The PDK used here is ASAP7 with modified .lib files: the timing, capacitance and power values were changed, while the .lef, .gds and wire RC files are unchanged. All results below are for the modified .lib, and differ from what the original PDK gives.

===== src/rtl/nibble_serial_addsub_pkg.sv =====
// Shared types and constants for the nibble-serial add/subtract front-end.
package nibble_serial_addsub_pkg;

  localparam int unsigned NIBBLE_W = 4;

  localparam logic OP_ADD = 1'b0;
  localparam logic OP_SUB = 1'b1;

  typedef enum logic [1:0] {
    ST_IDLE = 2'd0,
    ST_RUN  = 2'd1,
    ST_DONE = 2'd2
  } state_t;

  // Nibble index width; a single-nibble build still needs a 1-bit index.
  function automatic int unsigned idx_w(input int unsigned nibbles);
    return (nibbles <= 1) ? 1 : $clog2(nibbles);
  endfunction

endpackage


===== src/rtl/nibble_serial_addsub_if.sv =====
// Request/result handshake bundle for nibble_serial_addsub.
interface nibble_serial_addsub_if
  import nibble_serial_addsub_pkg::*;
#(
  parameter int unsigned NIBBLES = 4
);
  localparam int unsigned W = NIBBLE_W * NIBBLES;

  logic         in_valid;
  logic         in_ready;
  logic [W-1:0] in_a;
  logic [W-1:0] in_b;
  logic         in_op;
  logic         out_valid;
  logic         out_ready;
  logic [W-1:0] out_result;
  logic         out_carry;
  logic         out_ovf;
  logic         out_zero;

  modport master (
    output in_valid, in_a, in_b, in_op, out_ready,
    input  in_ready, out_valid, out_result, out_carry, out_ovf, out_zero
  );

  modport slave (
    input  in_valid, in_a, in_b, in_op, out_ready,
    output in_ready, out_valid, out_result, out_carry, out_ovf, out_zero
  );

endinterface


===== src/rtl/nibble_serial_addsub_nibble_addsub.sv =====
// 4-bit ripple adder/subtractor slice; m=1 inverts b for two's-complement subtract.
module nibble_addsub
  import nibble_serial_addsub_pkg::*;
(
  input  logic [NIBBLE_W-1:0] i_a,
  input  logic [NIBBLE_W-1:0] i_b,
  input  logic                i_cin,
  input  logic                i_m,
  output logic [NIBBLE_W-1:0] o_sum,
  output logic                o_cout,
  output logic                o_c3
);

  logic [NIBBLE_W:0]   w_c;
  logic [NIBBLE_W-1:0] w_bx;

  always_comb begin
    w_bx   = i_b ^ {NIBBLE_W{i_m}};
    w_c    = '0;
    o_sum  = '0;
    w_c[0] = i_cin;
    for (int i = 0; i < NIBBLE_W; i++) begin
      o_sum[i]  = i_a[i] ^ w_bx[i] ^ w_c[i];
      w_c[i+1]  = (i_a[i] & w_bx[i]) | (w_c[i] & (i_a[i] ^ w_bx[i]));
    end
  end

  assign o_cout = w_c[NIBBLE_W];
  assign o_c3   = w_c[NIBBLE_W-1];

endmodule


===== src/rtl/nibble_serial_addsub.sv =====
// Wide add/subtract done one nibble per clock, LS nibble first, carry chained in a register.
module nibble_serial_addsub
  import nibble_serial_addsub_pkg::*;
#(
  parameter int unsigned NIBBLES = 4
)
(
  input logic                   clk,
  input logic                   rst,
  nibble_serial_addsub_if.slave bus
);

  localparam int unsigned W  = NIBBLE_W * NIBBLES;
  localparam int unsigned KW = idx_w(NIBBLES);
  localparam logic [KW-1:0] K_LAST = KW'(NIBBLES - 1);

  state_t        r_state;
  logic [W-1:0]  r_a;
  logic [W-1:0]  r_b;
  logic [W-1:0]  r_res;
  logic          r_op;
  logic          r_carry;
  logic [KW-1:0] r_k;

  logic          r_in_ready;
  logic          r_out_valid;
  logic [W-1:0]  r_out_result;
  logic          r_out_carry;
  logic          r_out_ovf;
  logic          r_out_zero;

  logic [KW+1:0]         w_base;
  logic [NIBBLE_W-1:0]   w_a_nib;
  logic [NIBBLE_W-1:0]   w_b_nib;
  logic [NIBBLE_W-1:0]   w_sum;
  logic                  w_cout;
  logic                  w_c3;
  logic [W-1:0]          w_res_next;

  assign w_base = {r_k, 2'b00};

  // Select the active nibble and merge its sum into the result image.
  always_comb begin
    w_a_nib    = r_a[w_base +: NIBBLE_W];
    w_b_nib    = r_b[w_base +: NIBBLE_W];
    w_res_next = r_res;
    w_res_next[w_base +: NIBBLE_W] = w_sum;
  end

  nibble_addsub u_slice (
    .i_a    (w_a_nib),
    .i_b    (w_b_nib),
    .i_cin  (r_carry),
    .i_m    (r_op),
    .o_sum  (w_sum),
    .o_cout (w_cout),
    .o_c3   (w_c3)
  );

  always_ff @(posedge clk) begin
    if (rst) begin
      r_state      <= ST_IDLE;
      r_a          <= '0;
      r_b          <= '0;
      r_res        <= '0;
      r_op         <= OP_ADD;
      r_carry      <= 1'b0;
      r_k          <= '0;
      r_in_ready   <= 1'b0;
      r_out_valid  <= 1'b0;
      r_out_result <= '0;
      r_out_carry  <= 1'b0;
      r_out_ovf    <= 1'b0;
      r_out_zero   <= 1'b0;
    end else begin
      case (r_state)
        ST_IDLE: begin
          r_in_ready <= 1'b1;
          if (r_in_ready && bus.in_valid) begin
            r_a        <= bus.in_a;
            r_b        <= bus.in_b;
            r_op       <= bus.in_op;
            r_carry    <= bus.in_op;
            r_k        <= '0;
            r_res      <= '0;
            r_in_ready <= 1'b0;
            r_state    <= ST_RUN;
          end
        end
        ST_RUN: begin
          r_res   <= w_res_next;
          r_carry <= w_cout;
          r_k     <= r_k + KW'(1);
          // MSB nibble: its carry-in to bit 3 and carry-out give the flags.
          if (r_k == K_LAST) begin
            r_out_result <= w_res_next;
            r_out_carry  <= w_cout;
            r_out_ovf    <= w_c3 ^ w_cout;
            r_out_zero   <= (w_res_next == '0);
            r_out_valid  <= 1'b1;
            r_state      <= ST_DONE;
          end
        end
        ST_DONE: begin
          if (bus.out_ready) begin
            r_out_valid <= 1'b0;
            r_in_ready  <= 1'b1;
            r_state     <= ST_IDLE;
          end
        end
        default: r_state <= ST_IDLE;
      endcase
    end
  end

  assign bus.in_ready   = r_in_ready;
  assign bus.out_valid  = r_out_valid;
  assign bus.out_result = r_out_result;
  assign bus.out_carry  = r_out_carry;
  assign bus.out_ovf    = r_out_ovf;
  assign bus.out_zero   = r_out_zero;

endmodule


===== src/flat_wrapper.sv =====
// flat-port wrapper written by rule: the top's interface ports become plain ports
module nibble_serial_addsub_flat import nibble_serial_addsub_pkg::*;
#(
  parameter int unsigned NIBBLES = 4
)
  (clk, rst, bus_in_valid, bus_in_a, bus_in_b, bus_in_op, bus_out_ready, bus_in_ready, bus_out_valid, bus_out_result, bus_out_carry, bus_out_ovf, bus_out_zero);
  nibble_serial_addsub_if #(.NIBBLES(NIBBLES)) bus_i ();
  input logic clk;
  input logic rst;
  input wire logic [$bits(bus_i.in_valid)-1:0] bus_in_valid;
  input wire logic [$bits(bus_i.in_a)-1:0] bus_in_a;
  input wire logic [$bits(bus_i.in_b)-1:0] bus_in_b;
  input wire logic [$bits(bus_i.in_op)-1:0] bus_in_op;
  input wire logic [$bits(bus_i.out_ready)-1:0] bus_out_ready;
  output wire logic [$bits(bus_i.in_ready)-1:0] bus_in_ready;
  output wire logic [$bits(bus_i.out_valid)-1:0] bus_out_valid;
  output wire logic [$bits(bus_i.out_result)-1:0] bus_out_result;
  output wire logic [$bits(bus_i.out_carry)-1:0] bus_out_carry;
  output wire logic [$bits(bus_i.out_ovf)-1:0] bus_out_ovf;
  output wire logic [$bits(bus_i.out_zero)-1:0] bus_out_zero;
  assign bus_i.in_valid = bus_in_valid;
  assign bus_i.in_a = bus_in_a;
  assign bus_i.in_b = bus_in_b;
  assign bus_i.in_op = bus_in_op;
  assign bus_i.out_ready = bus_out_ready;
  assign bus_in_ready = bus_i.in_ready;
  assign bus_out_valid = bus_i.out_valid;
  assign bus_out_result = bus_i.out_result;
  assign bus_out_carry = bus_i.out_carry;
  assign bus_out_ovf = bus_i.out_ovf;
  assign bus_out_zero = bus_i.out_zero;
  nibble_serial_addsub #(.NIBBLES(NIBBLES)) u_core (.clk(clk), .rst(rst), .bus(bus_i));
endmodule

===== config.mk =====
export PLATFORM = asap7
export DESIGN_NAME = nibble_serial_addsub_flat
export DESIGN_NICKNAME = d
export VERILOG_FILES = /design/src/rtl/nibble_serial_addsub_pkg.sv /design/src/rtl/nibble_serial_addsub_if.sv /design/src/rtl/nibble_serial_addsub_nibble_addsub.sv /design/src/rtl/nibble_serial_addsub.sv /design/src/flat_wrapper.sv
export SDC_FILE = /design/constraint.sdc
export NUM_CORES = 1
export LEC_CHECK = 0
export BUFFER_PORTS_ARGS = -buffer_cell BUFx4_ASAP7_75t_R
export CORE_MARGIN = 1.2
export CORE_UTILIZATION = 44
export CORNER = TC
export CTS_BUF_LIST = BUFx4_ASAP7_75t_R
export DETAILED_ROUTE_END_ITERATION = 12
export HOLD_SLACK_MARGIN = 5.0
export PLACE_DENSITY = 0.65
export SLEW_MARGIN = 20
export SYNTH_ARGS = -nofsm -noshare
export SYNTH_HDL_FRONTEND = slang
export SYNTH_SLANG_ARGS = --single-unit
export TC_NLDM_LIB_FILES = /design/modified/asap7sc7p5t_AO_RVT_TT_nldm_211120.lib /design/modified/asap7sc7p5t_INVBUF_RVT_TT_nldm_220122.lib /design/modified/asap7sc7p5t_OA_RVT_TT_nldm_211120.lib /design/modified/asap7sc7p5t_SIMPLE_RVT_TT_nldm_211120.lib /design/modified/asap7sc7p5t_SEQ_RVT_TT_nldm_220123.lib

===== constraint.sdc =====
# times in ps, capacitances in fF
create_clock -name clk -period 965 [get_ports clk]
set_input_delay 96.5 -clock clk [delete_from_list [all_inputs] [get_ports clk]]
set_output_delay 96.5 -clock clk [all_outputs]
set_load 1 [all_outputs]

===== asap7_excerpts/config.mk =====
# From asap7/config.mk (excerpt)
# A value set with ?= is a default, which the design's own settings replace.
export DONT_USE_CELLS          = *x1p*_ASAP7* *xp*_ASAP7*
export DONT_USE_CELLS          += SDF* ICG*
export IO_PLACER_H             ?= M4
export IO_PLACER_V             ?= M5
export MIN_ROUTING_LAYER       ?= M2
export MIN_CLK_ROUTING_LAYER   ?= M4
export MAX_ROUTING_LAYER       ?= M7

===== asap7_excerpts/tech.lef =====
# From asap7/lef/asap7_tech_1x_201209.lef (excerpt)
LAYER M2
  TYPE ROUTING ;
  DIRECTION HORIZONTAL ;
  WIDTH 0.018 ;
  PITCH 0.045 0.036 ;
END M2
LAYER M3
  TYPE ROUTING ;
  DIRECTION VERTICAL ;
  PITCH 0.036 ;
  WIDTH 0.018 ;
END M3
LAYER M4
  TYPE ROUTING ;
  DIRECTION HORIZONTAL ;
  PITCH 0.048 ;
  WIDTH 0.024 ;
END M4
LAYER M5
  TYPE ROUTING ;
  DIRECTION VERTICAL ;
  PITCH 0.048 ;
  WIDTH 0.024 ;
END M5
LAYER M6
  TYPE ROUTING ;
  DIRECTION HORIZONTAL ;
  PITCH 0.064 ;
  WIDTH 0.032 ;
END M6
LAYER M7
  TYPE ROUTING ;
  DIRECTION VERTICAL ;
  PITCH 0.064 ;
  WIDTH 0.032 ;
  TYPE ROUTING ;
  DIRECTION VERTICAL ;
END M7
# From asap7/lef/asap7sc7p5t_28_R_1x_220121a.lef (excerpt)
SITE asap7sc7p5t
  CLASS CORE ;
  SIZE 0.054 BY 0.270 ;
END asap7sc7p5t

===== asap7_excerpts/setRC.tcl =====
# From asap7/setRC.tcl (excerpt)
# kohm/um and fF/um, for estimates until the routed wires are extracted.
set_layer_rc -layer M2 -resistance 4.62311E-02 -capacitance 1.84542E-01
set_layer_rc -layer M3 -resistance 3.63251E-02 -capacitance 1.53955E-01
set_layer_rc -layer M4 -resistance 2.03083E-02 -capacitance 1.89434E-01
set_layer_rc -layer M5 -resistance 1.93005E-02 -capacitance 1.71593E-01
set_layer_rc -layer M6 -resistance 1.18619E-02 -capacitance 1.76146E-01
set_layer_rc -layer M7 -resistance 1.25311E-02 -capacitance 1.47030E-01
set_wire_rc -signal -resistance 3.23151E-02 -capacitance 1.73323E-01
set_wire_rc -clock -resistance 5.13971E-02 -capacitance 1.44549E-01

===== asap7_excerpts/modified/cells.lib =====
/* modified .lib (not the original values) */
/* An excerpt, not the whole library; the values are the modified ones that the flow read. It holds,
   for a selection of cell families, the type with the most total area after synthesis. It also
   covers part of the worst setup path after layout. Delay tables are given for some arcs of that
   path, cut to the rows and columns near its slews and loads. Of an arc's conditions, only those
   that set its delay on the path are kept. Further tables are examples, with their first few index
   points only. All files have the units and conditions of the first. Everything else is left out.
   */
/* /design/modified/asap7sc7p5t_AO_RVT_TT_nldm_211120.lib (modified) */
library (asap7sc7p5t_AO_RVT_TT_nldm_211120) {
  delay_model : table_lookup;
  capacitive_load_unit (1,ff);
  leakage_power_unit : "1pW";
  time_unit : "1ps";
  voltage_unit : "1V";
  input_threshold_pct_fall : 50;
  input_threshold_pct_rise : 50;
  nom_voltage : 0.7;
  output_threshold_pct_fall : 50;
  output_threshold_pct_rise : 50;
  slew_lower_threshold_pct_fall : 10;
  slew_lower_threshold_pct_rise : 10;
  slew_upper_threshold_pct_fall : 90;
  slew_upper_threshold_pct_rise : 90;
  lu_table_template (delay_template_7x7_x1) {
    variable_1 : input_net_transition;
    variable_2 : total_output_net_capacitance;
  }
  cell (AO21x1_ASAP7_75t_R) {
    area : 0.08748;
    leakage_power () {
      value : 173.506;
    }
    pin (Y) {
      direction : output;
      function : "(A1 * A2) + (B)";
      timing () {
        related_pin : "A2";
        timing_sense : positive_unate;
        timing_type : combinational;
        cell_rise (delay_template_7x7_x1) {
          index_1 ("20, 40, 80");
          index_2 ("0.72, 1.44");
          values ( \
            "25.0433, 28.9167", \
            "29.7762, 33.7519", \
            "36.3295, 40.3627" \
          );
        }
      }
    }
    pin (A1) {
      direction : input;
      capacitance : 0.567145;
      rise_capacitance : 0.567145;
      fall_capacitance : 0.558429;
    }
    pin (A2) {
      direction : input;
      capacitance : 0.58142;
      rise_capacitance : 0.58142;
      fall_capacitance : 0.581002;
    }
    pin (B) {
      direction : input;
      capacitance : 0.582152;
      rise_capacitance : 0.5758;
      fall_capacitance : 0.582152;
    }
  }
}
/* /design/modified/asap7sc7p5t_INVBUF_RVT_TT_nldm_220122.lib (modified) */
library (asap7sc7p5t_INVBUF_RVT_TT_nldm_211120) {
  lu_table_template (delay_template_7x7_x1) {
    variable_1 : input_net_transition;
    variable_2 : total_output_net_capacitance;
  }
  cell (BUFx2_ASAP7_75t_R) {
    area : 0.0729;
    leakage_power () {
      value : 357.436;
    }
    pin (Y) {
      direction : output;
      function : "A";
    }
    pin (A) {
      direction : input;
      capacitance : 0.427423;
      rise_capacitance : 0.427423;
      fall_capacitance : 0.427384;
    }
  }
  cell (BUFx3_ASAP7_75t_R) {
    area : 0.08748;
    pin (Y) {
      direction : output;
      function : "A";
      timing () {
        related_pin : "A";
        timing_sense : positive_unate;
        timing_type : combinational;
        cell_fall (delay_template_7x7_x1) {
          index_1 ("20, 40, 80");
          index_2 ("23.04, 46.08, 92.16");
          values ( \
            "66.9698, 102.534, 173.483", \
            "76.2276, 111.732, 182.665", \
            "89.4728, 124.991, 195.932" \
          );
        }
      }
    }
    pin (A) {
      direction : input;
      capacitance : 0.503672;
      rise_capacitance : 0.503672;
      fall_capacitance : 0.503653;
    }
  }
  cell (INVx1_ASAP7_75t_R) {
    area : 0.04374;
    leakage_power () {
      value : 65.9949;
    }
    pin (Y) {
      direction : output;
      function : "!A";
      timing () {
        related_pin : "A";
        timing_sense : negative_unate;
        timing_type : combinational;
        cell_fall (delay_template_7x7_x1) {
          index_1 ("20, 40, 80");
          index_2 ("0.72, 1.44, 2.88, 5.76");
          values ( \
            "13.1379, 17.3866, 23.9222, 36.0061", \
            "17.2497, 23.1694, 31.9582, 45.5637", \
            "22.5648, 30.8333, 43.1556, 61.2852" \
          );
        }
      }
    }
    pin (A) {
      direction : input;
      capacitance : 0.52074;
      rise_capacitance : 0.52074;
      fall_capacitance : 0.520503;
    }
  }
}
/* /design/modified/asap7sc7p5t_OA_RVT_TT_nldm_211120.lib (modified) */
library (asap7sc7p5t_OA_RVT_TT_nldm_211120) {
  lu_table_template (delay_template_7x7_x1) {
    variable_1 : input_net_transition;
    variable_2 : total_output_net_capacitance;
  }
  power_lut_template (power_template_7x7_x1) {
    variable_1 : input_transition_time;
    variable_2 : total_output_net_capacitance;
  }
  cell (OA211x2_ASAP7_75t_R) {
    area : 0.11664;
    leakage_power () {
      value : 320.061;
    }
    pin (Y) {
      direction : output;
      function : "(A1 * B * C) + (A2 * B * C)";
      internal_power () {
        related_pin : "C";
        when : "(!A1 * A2 * B)";
        rise_power (power_template_7x7_x1) {
          index_1 ("5, 10, 20");
          index_2 ("1.44, 2.88");
          values ( \
            "0.162381, 0.167715", \
            "0.160681, 0.166135", \
            "0.159469, 0.164505" \
          );
        }
      }
    }
    pin (A1) {
      direction : input;
      capacitance : 0.502735;
      rise_capacitance : 0.497617;
      fall_capacitance : 0.502735;
    }
    pin (A2) {
      direction : input;
      capacitance : 0.532415;
      rise_capacitance : 0.532151;
      fall_capacitance : 0.532415;
    }
    pin (B) {
      direction : input;
      capacitance : 0.405626;
      rise_capacitance : 0.405626;
      fall_capacitance : 0.399175;
    }
    pin (C) {
      direction : input;
      capacitance : 0.416588;
      rise_capacitance : 0.416588;
      fall_capacitance : 0.407732;
    }
  }
  cell (OA33x2_ASAP7_75t_R) {
    area : 0.1458;
    pin (Y) {
      direction : output;
      function : "(A1 * B1) + (A1 * B2) + (A1 * B3) + (A2 * B1) + (A2 * B2) + (A2 * B3) + (A3 * B1) + (A3 * B2) + (A3 * B3)";
      timing () {
        related_pin : "B3";
        timing_sense : positive_unate;
        timing_type : combinational;
        when : "(A1 * !A2 * !A3 * !B1 * !B2)";
        cell_rise (delay_template_7x7_x1) {
          index_1 ("10, 20");
          index_2 ("1.44, 2.88");
          values ( \
            "26.0408, 29.9684", \
            "29.3906, 33.2915" \
          );
        }
      }
    }
    pin (A1) {
      direction : input;
      capacitance : 0.531226;
      rise_capacitance : 0.530102;
      fall_capacitance : 0.531226;
    }
    pin (A2) {
      direction : input;
      capacitance : 0.500405;
      rise_capacitance : 0.500232;
      fall_capacitance : 0.500405;
    }
    pin (A3) {
      direction : input;
      capacitance : 0.566954;
      rise_capacitance : 0.566954;
      fall_capacitance : 0.558595;
    }
    pin (B1) {
      direction : input;
      capacitance : 0.565328;
      rise_capacitance : 0.55847;
      fall_capacitance : 0.565328;
    }
    pin (B2) {
      direction : input;
      capacitance : 0.545361;
      rise_capacitance : 0.538821;
      fall_capacitance : 0.545361;
    }
    pin (B3) {
      direction : input;
      capacitance : 0.60262;
      rise_capacitance : 0.60262;
      fall_capacitance : 0.602609;
    }
  }
}
/* /design/modified/asap7sc7p5t_SIMPLE_RVT_TT_nldm_211120.lib (modified) */
library (asap7sc7p5t_SIMPLE_RVT_TT_nldm_211120) {
  lu_table_template (delay_template_7x7_x1) {
    variable_1 : input_net_transition;
    variable_2 : total_output_net_capacitance;
  }
  power_lut_template (power_template_7x7_x1) {
    variable_1 : input_transition_time;
    variable_2 : total_output_net_capacitance;
  }
  cell (AND2x2_ASAP7_75t_R) {
    area : 0.08748;
    leakage_power () {
      value : 259.13;
    }
    pin (Y) {
      direction : output;
      function : "(A * B)";
    }
    pin (A) {
      direction : input;
      capacitance : 0.434993;
      rise_capacitance : 0.434993;
      fall_capacitance : 0.423093;
    }
    pin (B) {
      direction : input;
      capacitance : 0.47369;
      rise_capacitance : 0.473422;
      fall_capacitance : 0.47369;
    }
  }
  cell (AND4x1_ASAP7_75t_R) {
    area : 0.10206;
    pin (Y) {
      direction : output;
      function : "(A * B * C * D)";
      timing () {
        related_pin : "D";
        timing_sense : positive_unate;
        timing_type : combinational;
        cell_rise (delay_template_7x7_x1) {
          index_1 ("80, 160, 320");
          index_2 ("0.72, 1.44");
          values ( \
            "43.9647, 48.8534", \
            "50.5256, 55.6239", \
            "59.6193, 65.1584" \
          );
        }
      }
    }
    pin (A) {
      direction : input;
      capacitance : 0.535158;
      rise_capacitance : 0.534117;
      fall_capacitance : 0.535158;
    }
    pin (B) {
      direction : input;
      capacitance : 0.497269;
      rise_capacitance : 0.497269;
      fall_capacitance : 0.487052;
    }
    pin (C) {
      direction : input;
      capacitance : 0.494374;
      rise_capacitance : 0.494374;
      fall_capacitance : 0.482481;
    }
    pin (D) {
      direction : input;
      capacitance : 0.511001;
      rise_capacitance : 0.511001;
      fall_capacitance : 0.499322;
    }
  }
  cell (FAx1_ASAP7_75t_R) {
    area : 0.20412;
    leakage_power () {
      value : 339.502;
    }
    pin (CON) {
      direction : output;
      function : "(!A * !B) + (!A * !CI) + (!B * !CI)";
      timing () {
        related_pin : "A";
        timing_sense : negative_unate;
        timing_type : combinational;
        when : "(B * !CI)";
        cell_rise (delay_template_7x7_x1) {
          index_1 ("10, 20, 40");
          index_2 ("0.72, 1.44, 2.88");
          values ( \
            "24.2049, 30.8218, 43.8431", \
            "27.5351, 34.1438, 47.2169", \
            "33.4826, 40.3551, 53.4977" \
          );
        }
      }
    }
    pin (SN) {
      direction : output;
      function : "(A * B * !CI) + (A * !B * CI) + (!A * B * CI) + (!A * !B * !CI)";
    }
    pin (A) {
      direction : input;
      capacitance : 1.51638;
      rise_capacitance : 1.51333;
      fall_capacitance : 1.51638;
    }
    pin (B) {
      direction : input;
      capacitance : 1.65727;
      rise_capacitance : 1.65656;
      fall_capacitance : 1.65727;
    }
    pin (CI) {
      direction : input;
      capacitance : 1.2404;
      rise_capacitance : 1.23861;
      fall_capacitance : 1.2404;
    }
  }
  cell (NAND2x1_ASAP7_75t_R) {
    area : 0.08748;
    leakage_power () {
      value : 229.001;
    }
    pin (Y) {
      direction : output;
      function : "(!A) + (!B)";
      timing () {
        related_pin : "A";
        timing_sense : negative_unate;
        timing_type : combinational;
        cell_rise (delay_template_7x7_x1) {
          index_1 ("5, 10, 20");
          index_2 ("0.72, 1.44");
          values ( \
            "12.1412, 15.6093", \
            "14.1482, 17.7302", \
            "18.4283, 21.9428" \
          );
        }
      }
      internal_power () {
        related_pin : "B";
        rise_power (power_template_7x7_x1) {
          index_1 ("5, 10");
          index_2 ("0.72, 1.44");
          values ( \
            "0.16675, 0.173383", \
            "0.16019, 0.165387" \
          );
        }
      }
    }
    pin (A) {
      direction : input;
      capacitance : 0.940674;
      rise_capacitance : 0.940674;
      fall_capacitance : 0.906272;
    }
    pin (B) {
      direction : input;
      capacitance : 0.940814;
      rise_capacitance : 0.939401;
      fall_capacitance : 0.940814;
    }
  }
  cell (NOR2x1_ASAP7_75t_R) {
    area : 0.08748;
    leakage_power () {
      value : 134.583;
    }
    pin (Y) {
      direction : output;
      function : "(!A * !B)";
      timing () {
        related_pin : "A";
        timing_sense : negative_unate;
        timing_type : combinational;
        cell_rise (delay_template_7x7_x1) {
          index_1 ("5, 10");
          index_2 ("0.72, 1.44");
          values ( \
            "11.4902, 14.9637", \
            "13.3517, 16.8526" \
          );
        }
      }
    }
    pin (A) {
      direction : input;
      capacitance : 0.710966;
      rise_capacitance : 0.684258;
      fall_capacitance : 0.710966;
    }
    pin (B) {
      direction : input;
      capacitance : 0.722198;
      rise_capacitance : 0.722198;
      fall_capacitance : 0.720444;
    }
  }
  cell (OR2x2_ASAP7_75t_R) {
    area : 0.08748;
    leakage_power () {
      value : 283.852;
    }
    pin (Y) {
      direction : output;
      function : "(A) + (B)";
      timing () {
        related_pin : "A";
        timing_sense : positive_unate;
        timing_type : combinational;
        cell_fall (delay_template_7x7_x1) {
          index_1 ("80, 160, 320");
          index_2 ("1.44, 2.88");
          values ( \
            "47.2477, 51.7113", \
            "58.6192, 63.4207", \
            "74.2807, 79.6251" \
          );
        }
      }
    }
    pin (A) {
      direction : input;
      capacitance : 0.516851;
      rise_capacitance : 0.505367;
      fall_capacitance : 0.516851;
    }
    pin (B) {
      direction : input;
      capacitance : 0.531179;
      rise_capacitance : 0.531179;
      fall_capacitance : 0.52995;
    }
  }
  cell (XNOR2x2_ASAP7_75t_R) {
    area : 0.16038;
    leakage_power () {
      value : 357.171;
    }
    pin (Y) {
      direction : output;
      function : "(A * B) + (!A * !B)";
      timing () {
        related_pin : "B";
        timing_sense : negative_unate;
        timing_type : combinational;
        when : "!A";
        cell_fall (delay_template_7x7_x1) {
          index_1 ("10, 20, 40");
          index_2 ("1.44, 2.88");
          values ( \
            "38.8183, 42.7646", \
            "41.6796, 45.6525", \
            "45.9564, 49.924" \
          );
        }
      }
    }
    pin (A) {
      direction : input;
      capacitance : 0.81703;
      rise_capacitance : 0.81345;
      fall_capacitance : 0.81703;
    }
    pin (B) {
      direction : input;
      capacitance : 0.789892;
      rise_capacitance : 0.789892;
      fall_capacitance : 0.702047;
    }
  }
}
/* /design/modified/asap7sc7p5t_SEQ_RVT_TT_nldm_220123.lib (modified) */
library (asap7sc7p5t_SEQ_RVT_TT_nldm_220123) {
  lu_table_template (delay_template_7x7) {
    variable_1 : input_net_transition;
    variable_2 : total_output_net_capacitance;
  }
  power_lut_template (passive_power_template_7x1) {
    variable_1 : input_transition_time;
  }
  cell (DFFHQNx1_ASAP7_75t_R) {
    area : 0.2916;
    leakage_power () {
      value : 319.334;
    }
    pin (QN) {
      direction : output;
      function : "IQN";
    }
    pin (CLK) {
      direction : input;
      capacitance : 0.474736;
      rise_capacitance : 0.474467;
      fall_capacitance : 0.474736;
      internal_power () {
        when : "(!D * !QN)";
        fall_power (passive_power_template_7x1) {
          index_1 ("5, 10, 20");
          values ( \
            "0.642697, 0.638854, 0.632247" \
          );
        }
      }
    }
    pin (D) {
      direction : input;
      capacitance : 0.558822;
      rise_capacitance : 0.558822;
      fall_capacitance : 0.555706;
    }
    ff (IQN,IQNN) {
      clocked_on : "CLK";
      next_state : "!D";
    }
  }
  cell (DFFHQNx2_ASAP7_75t_R) {
    area : 0.30618;
    pin (QN) {
      direction : output;
      function : "IQN";
      timing () {
        related_pin : "CLK";
        timing_sense : non_unate;
        timing_type : rising_edge;
        cell_fall (delay_template_7x7) {
          index_1 ("20, 40");
          index_2 ("1.44, 2.88, 5.76");
          values ( \
            "114.117, 125.215, 142.499", \
            "124.542, 135.628, 152.918" \
          );
        }
      }
    }
    pin (CLK) {
      direction : input;
      capacitance : 0.474859;
      rise_capacitance : 0.474859;
      fall_capacitance : 0.474516;
    }
    pin (D) {
      direction : input;
      capacitance : 0.559029;
      rise_capacitance : 0.559029;
      fall_capacitance : 0.555874;
    }
    ff (IQN,IQNN) {
      clocked_on : "CLK";
      next_state : "!D";
    }
  }
}

# results with the modified .lib
Cells and area after synthesis, for the excerpt's cell types
{"lib_cell": "DFFHQNx1", "count": 75, "area_um2": 21.870}
{"lib_cell": "OA211x2", "count": 64, "area_um2": 7.465}
{"lib_cell": "NAND2x1", "count": 63, "area_um2": 5.511}
{"lib_cell": "AND2x2", "count": 20, "area_um2": 1.750}
{"lib_cell": "INVx1", "count": 38, "area_um2": 1.662}
{"lib_cell": "AO21x1", "count": 16, "area_um2": 1.400}
{"lib_cell": "BUFx2", "count": 19, "area_um2": 1.385}
{"lib_cell": "OR2x2", "count": 11, "area_um2": 0.962}
{"lib_cell": "FAx1", "count": 4, "area_um2": 0.816}
{"lib_cell": "XNOR2x2", "count": 4, "area_um2": 0.642}
{"lib_cell": "AND4x1", "count": 6, "area_um2": 0.612}
{"lib_cell": "NOR2x1", "count": 6, "area_um2": 0.525}
{"lib_cell": "BUFx3", "count": 5, "area_um2": 0.437}
{"lib_cell": "OA33x2", "count": 1, "area_um2": 0.146}
{"lib_cell": "types not in the excerpt (17)", "count": 69, "area_um2": 8.602}
{"lib_cell": "total", "count": 401, "area_um2": 53.786}

Worst setup path after layout, arc by arc
Loads are pin plus wire capacitance. Wire resistance can move a delay away from a plain table lookup.
{"block": "layout_launch", "kind": "register to register", "launch_clock_arrival_ps": 90.6}
{"lib_cell": "DFFHQNx2", "arc": "CLK to QN", "edges": "rise to fall", "wire_delay_in_ps": 0.0, "input_transition_ps": 32.7, "load_fF": 1.12, "arc_delay_ps": 118.2}
{"lib_cell": "BUFx3", "arc": "A to Y", "edges": "fall to fall", "wire_delay_in_ps": 0.1, "input_transition_ps": 40.2, "load_fF": 23.63, "arc_delay_ps": 74.6}
{"lib_cell": "OR2x2", "arc": "A to Y", "edges": "fall to fall", "wire_delay_in_ps": 5.8, "input_transition_ps": 89.9, "load_fF": 1.31, "arc_delay_ps": 48.2}
{"lib_cell": "OAI21x1", "arc": "B to Y", "edges": "fall to rise", "wire_delay_in_ps": 0.0, "input_transition_ps": 15.3, "load_fF": 0.65, "arc_delay_ps": 8.9}
{"lib_cell": "AO21x1", "arc": "A2 to Y", "edges": "rise to rise", "wire_delay_in_ps": 0.0, "input_transition_ps": 36.6, "load_fF": 0.88, "arc_delay_ps": 29.8}
{"lib_cell": "XNOR2x2", "arc": "B to Y", "edges": "rise to fall", "wire_delay_in_ps": 0.1, "input_transition_ps": 15.8, "load_fF": 1.38, "arc_delay_ps": 40.3}
{"lib_cell": "FAx1", "arc": "CI to CON", "edges": "fall to rise", "wire_delay_in_ps": 0.1, "input_transition_ps": 14.5, "load_fF": 0.60, "arc_delay_ps": 23.6}
{"lib_cell": "INVx1", "arc": "A to Y", "edges": "rise to fall", "wire_delay_in_ps": 0.0, "input_transition_ps": 39.5, "load_fF": 1.31, "arc_delay_ps": 21.9}
{"lib_cell": "FAx1", "arc": "CI to CON", "edges": "fall to rise", "wire_delay_in_ps": 0.1, "input_transition_ps": 24.0, "load_fF": 0.56, "arc_delay_ps": 26.5}
{"lib_cell": "INVx1", "arc": "A to Y", "edges": "rise to fall", "wire_delay_in_ps": 0.0, "input_transition_ps": 39.2, "load_fF": 1.53, "arc_delay_ps": 23.5}
{"lib_cell": "FAx1", "arc": "A to CON", "edges": "fall to rise", "wire_delay_in_ps": 0.0, "input_transition_ps": 25.8, "load_fF": 2.44, "arc_delay_ps": 45.0}
{"lib_cell": "FAx1", "arc": "A to SN", "edges": "rise to fall", "wire_delay_in_ps": 0.1, "input_transition_ps": 70.8, "load_fF": 1.59, "arc_delay_ps": 81.5}
{"lib_cell": "INVx1", "arc": "A to Y", "edges": "fall to rise", "wire_delay_in_ps": 0.1, "input_transition_ps": 60.0, "load_fF": 5.75, "arc_delay_ps": 61.0}
{"lib_cell": "AND4x1", "arc": "D to Y", "edges": "rise to rise", "wire_delay_in_ps": 0.5, "input_transition_ps": 80.7, "load_fF": 0.76, "arc_delay_ps": 44.3}
{"lib_cell": "OA33x2", "arc": "B3 to Y", "edges": "rise to rise", "wire_delay_in_ps": 0.1, "input_transition_ps": 18.7, "load_fF": 0.84, "arc_delay_ps": 27.3}
{"lib_cell": "AND5x1", "arc": "C to Y", "edges": "rise to rise", "wire_delay_in_ps": 0.1, "input_transition_ps": 10.6, "load_fF": 0.67, "arc_delay_ps": 45.0}
{"lib_cell": "AO32x2", "arc": "B2 to Y", "edges": "rise to rise", "wire_delay_in_ps": 0.1, "input_transition_ps": 18.5, "load_fF": 0.60, "arc_delay_ps": 33.6}
{"block": "layout_capture", "arrival_time_ps": 851.1, "required_ps": 1036.5, "slack_ps": 185.4}

# results with the modified .lib
==> flow_metrics.py <==
metrics = {
    "run_status": {
        "status": "finished, final reports clean",
    },
    "cells_and_area": {
        "syn_to_final_growth_pct": 12.8,
        "layout-drive-gt1-share": 0.445,
        "antenna-diode-count": 0,
        "nNetsFinal": 483,
        "final_cells": 527,
        "fin_util": 0.513,
        "nFillCells": 657,
    },
    "sta": {
        "hold_viol": 0,
        "fin_tns_setup_ps": 0,
        "max_clock_freq_mhz": 1280,
        "finalCritPeriodShare": 0.808,
        "period_minus_slack_ps": 780,
        "worstMarginPinSlew_ps": 207,
        "finalMaxSlewViolations": 0,
        "setup_slack_ps": 185,
        "slew_headroom": 0.354,
        "skew_ps": 5.27,
        "setup_viol": 0,
        "rsz0062_at_grt": "no",
    },
    "worst_setup_path": {
        "startpoint_type": "register",
        "cp_common_cell": "FAx1",
        "cp-end-kind": "register",
        "path_cells": "BUFx3 -> OR2x2 -> OAI21x1 -> AO21x1 -> XNOR2x2 -> FAx1 -> INVx1 -> FAx1 -> INVx1 -> FAx1 -> FAx1 -> INVx1 -> AND4x1 -> OA33x2 -> AND5x1 -> AO32x2",
        "worst-setup-path-type": "reg2reg",
        "cp_top_family": "buffers and inverters",
        "path_buf_inv": 4,
        "cp.arrival_ps": 851,
        "worstPathMaxFanout": 32,
        "r2r_cells": 16,
        "slowest_stage": "DFFHQNx2",
        "cp_slowest_stage_delay_ps": 118,
        "cp.required_ps": 1037,
        "path_depth": 16,
        "cp-startpoint": "u_core.r_k[1]",
        "reg2reg_from": "u_core.r_k[1]",
    },
    "grt": {
        "grt-ovfl-total": 0,
        "first_global_vias": 3352,
        "grt_pass1_wl_um": 1560,
        "grt_max_degree": 67,
        "grt_usage": 0.0674,
    },
    "power_and_ir_drop": {
        "total_power_uw": 208,
        "ir_drop_mv": 1.35,
        "p_per_area_nw_per_um2": 3420,
        "leakage_nw": 114,
    },
    "synthesis": {
        "synthArstFlopShare": 0,
        "ys_seq_area_frac": 0.407,
        "yosys-top-cells-area": "DFFHQNx1, OA211x2, NAND2x1, AND2x2, INVx1",
        "synth_nets": 442,
        "ys_types": 31,
        "synth_cells": 401,
        "synth_area_um2": 53.8,
        "synth-warning-count": 1,
        "syn_avg_cell_area_um2": 0.134,
        "synth_top_area_frac": 0.407,
        "synth_flop_cell": "DFFHQNx1",
        "ys_ff_latch": 75,
        "synth_largest_area_cell": "DFFHQNx1",
    },
    "floorplanning": {
        "coreArea_um2": 118,
        "dieArea_um2": 181,
        "num_rows": 40,
        "die_y_um": 13.5,
        "floorplan.initialDensity": 0.454,
        "io-pin-count": 58,
        "die_w_um": 13.5,
    },
    "clock_network": {
        "insertion_delay_ps": 91,
        "cts_tree": "done",
        "cts.htree.levels": 3,
        "cts_buffer_depth": 2,
        "clock-sinks": 75,
        "clkTransAtPathRegs_ps": 33,
        "clockRootBuffer": "BUFx4",
        "ctsHoldBuffers": 0,
        "numCtsBuffers": 9,
        "post-cts-setup-buffers": 0,
        "post_cts_resized": 0,
    },
    "drt": {
        "wl_m4_um": 77,
        "wl_m2_um": 382,
        "vias_per_cell": 6.74,
        "vias": 3550,
        "drcViolationCount": 0,
        "postRouteAntennaNets": 0,
        "wl_m3_um": 459,
        "drtIter0Drc": 139,
        "routed_wl_um": 963,
        "wl_per_cell_um": 1.83,
        "first_pass_iters": 3,
    },
    "placed_design": {
        "dp.final_hpwl_um": 677,
        "dp_cells": 507,
        "dp_slack_ps": 185,
        "gp_congestion": 0.541,
        "numPortBuffers": 57,
    },
    "worst_hold_path": {
        "worstHoldPathCells": 2,
        "min_path_type": "in2reg",
        "hold_path_startpoint": "rst",
    },
    "job": {
        "drv_cap": 0,
    },
}
## layout by cell type (no fill, tap or decap), drive strengths merged, types with 4 or more instances in the layout
cell type and n:
BUF 78, DFFHQN 75, OA211 64, NAND2 63, INV 44, AND2 20, AO21 16, OR2 11
OAI22 11, OA21 10, AND3 9, OAI21 7, OR3 7, NOR2 7, AND4 6, XNOR2 4
FA 4
## through the flow
step | cell area (um2) | hold WS [ps]
6_report | 60.7 | 29.6
5_1_grt | 60.7 | 22.3
4_1_cts | 59.9 | 25.1
3_5_place_dp | 58.5 | 109
3_3_place_gp | 58.5 | 111
2_1_floorplan | 53.8 | 104
## final cells by class
class | count | area, um2 | share of cell area
Sequential cell | 75 | 21.9 | 0.361
Clock inverter | 5 | 0.306 | 0.00505
Inverter | 39 | 1.76 | 0.0291
Tap cell | 80 | 2.33 | 0.0384
Multi-Input combinational cell | 250 | 26.1 | 0.431
Clock buffer | 11 | 1.12 | 0.0185
Timing Repair Buffer | 67 | 7.14 | 0.118
## registers in the layout (all words and copies together) (netlist names)
name                   cells
u_core.bus.out_result     16
u_core.r_a                16
u_core.r_b                16
u_core.r_res              16
u_core.r_k                 2
u_core.r_state             2
u_core.bus.in_ready        1
u_core.bus.out_carry       1
u_core.bus.out_ovf         1
u_core.bus.out_valid       1
u_core.bus.out_zero        1
u_core.r_carry             1
u_core.r_op                1
## final timing paths
kind         slack [ps]                         to
max reg2reg         185        u_core.bus.out_zero
max                 185        u_core.bus.out_zero
min reg2reg         109  u_core.bus.out_result[15]
min                  30          u_core.r_state[1]
## kinds of logic (layout without fill, tap and decap cells)
logic type | count (synthesis) | count (layout) | share of synthesized area
AND/OR/NAND/NOR | 125 | 125 | 0.207
flip-flops | 75 | 75 | 0.407
adder cells (fa/ha/maj) | 4 | 4 | 0.0152
buffers and inverters | 76 | 122 | 0.108
AO/OA/AOI/OAI | 116 | 116 | 0.249
XOR/XNOR | 5 | 5 | 0.0149
## synthesized netlist by cell type, drive strengths merged (6+ instances only)
cell,number
BUF,37
NOR2,7
AO21,16
AND4,6
AND2,20
OR2,11
OAI21,7
OR3,7
OA21,10
DFFHQN,75
INV,39
OA211,64
NAND2,63
AND3,9
OAI22,11
## layer usage
| layer | global-route usage | vias up | part of all wire |
|---|---|---|---|
| M7 | 0 | - | 0 |
| M6 | 0 | 0 | 0 |
| M5 | 0.0319 | 0 | 0.046 |
| M4 | 0.0284 | 39 | 0.080 |
| M3 | 0.129 | 163 | 0.48 |
| M2 | 0.142 | 1909 | 0.40 |
| M1 | - | 1439 | - |
## report_power, final
group	switching [mW]	internal [mW]	leakage, nW	total, mW
sequential	0.00338	0.109	23.2	0.113
combinational	0.0219	0.0221	87.0	0.0441
clock	0.0306	0.0204	3.80	0.0510
## worst register-to-register path, stage by stage, from the launching register on
cell	delay (ps)
DFFHQNx2	118
BUFx3	75
OR2x2	54
OAI21x1	9
AO21x1	30
XNOR2x2	40
FAx1	24
INVx1	22
FAx1	27
INVx1	23
FAx1	45
FAx1	82
INVx1	61
AND4x1	45
OA33x2	27
AND5x1	45
AO32x2	34
Note: power is estimated with default switching activity, not from simulation.
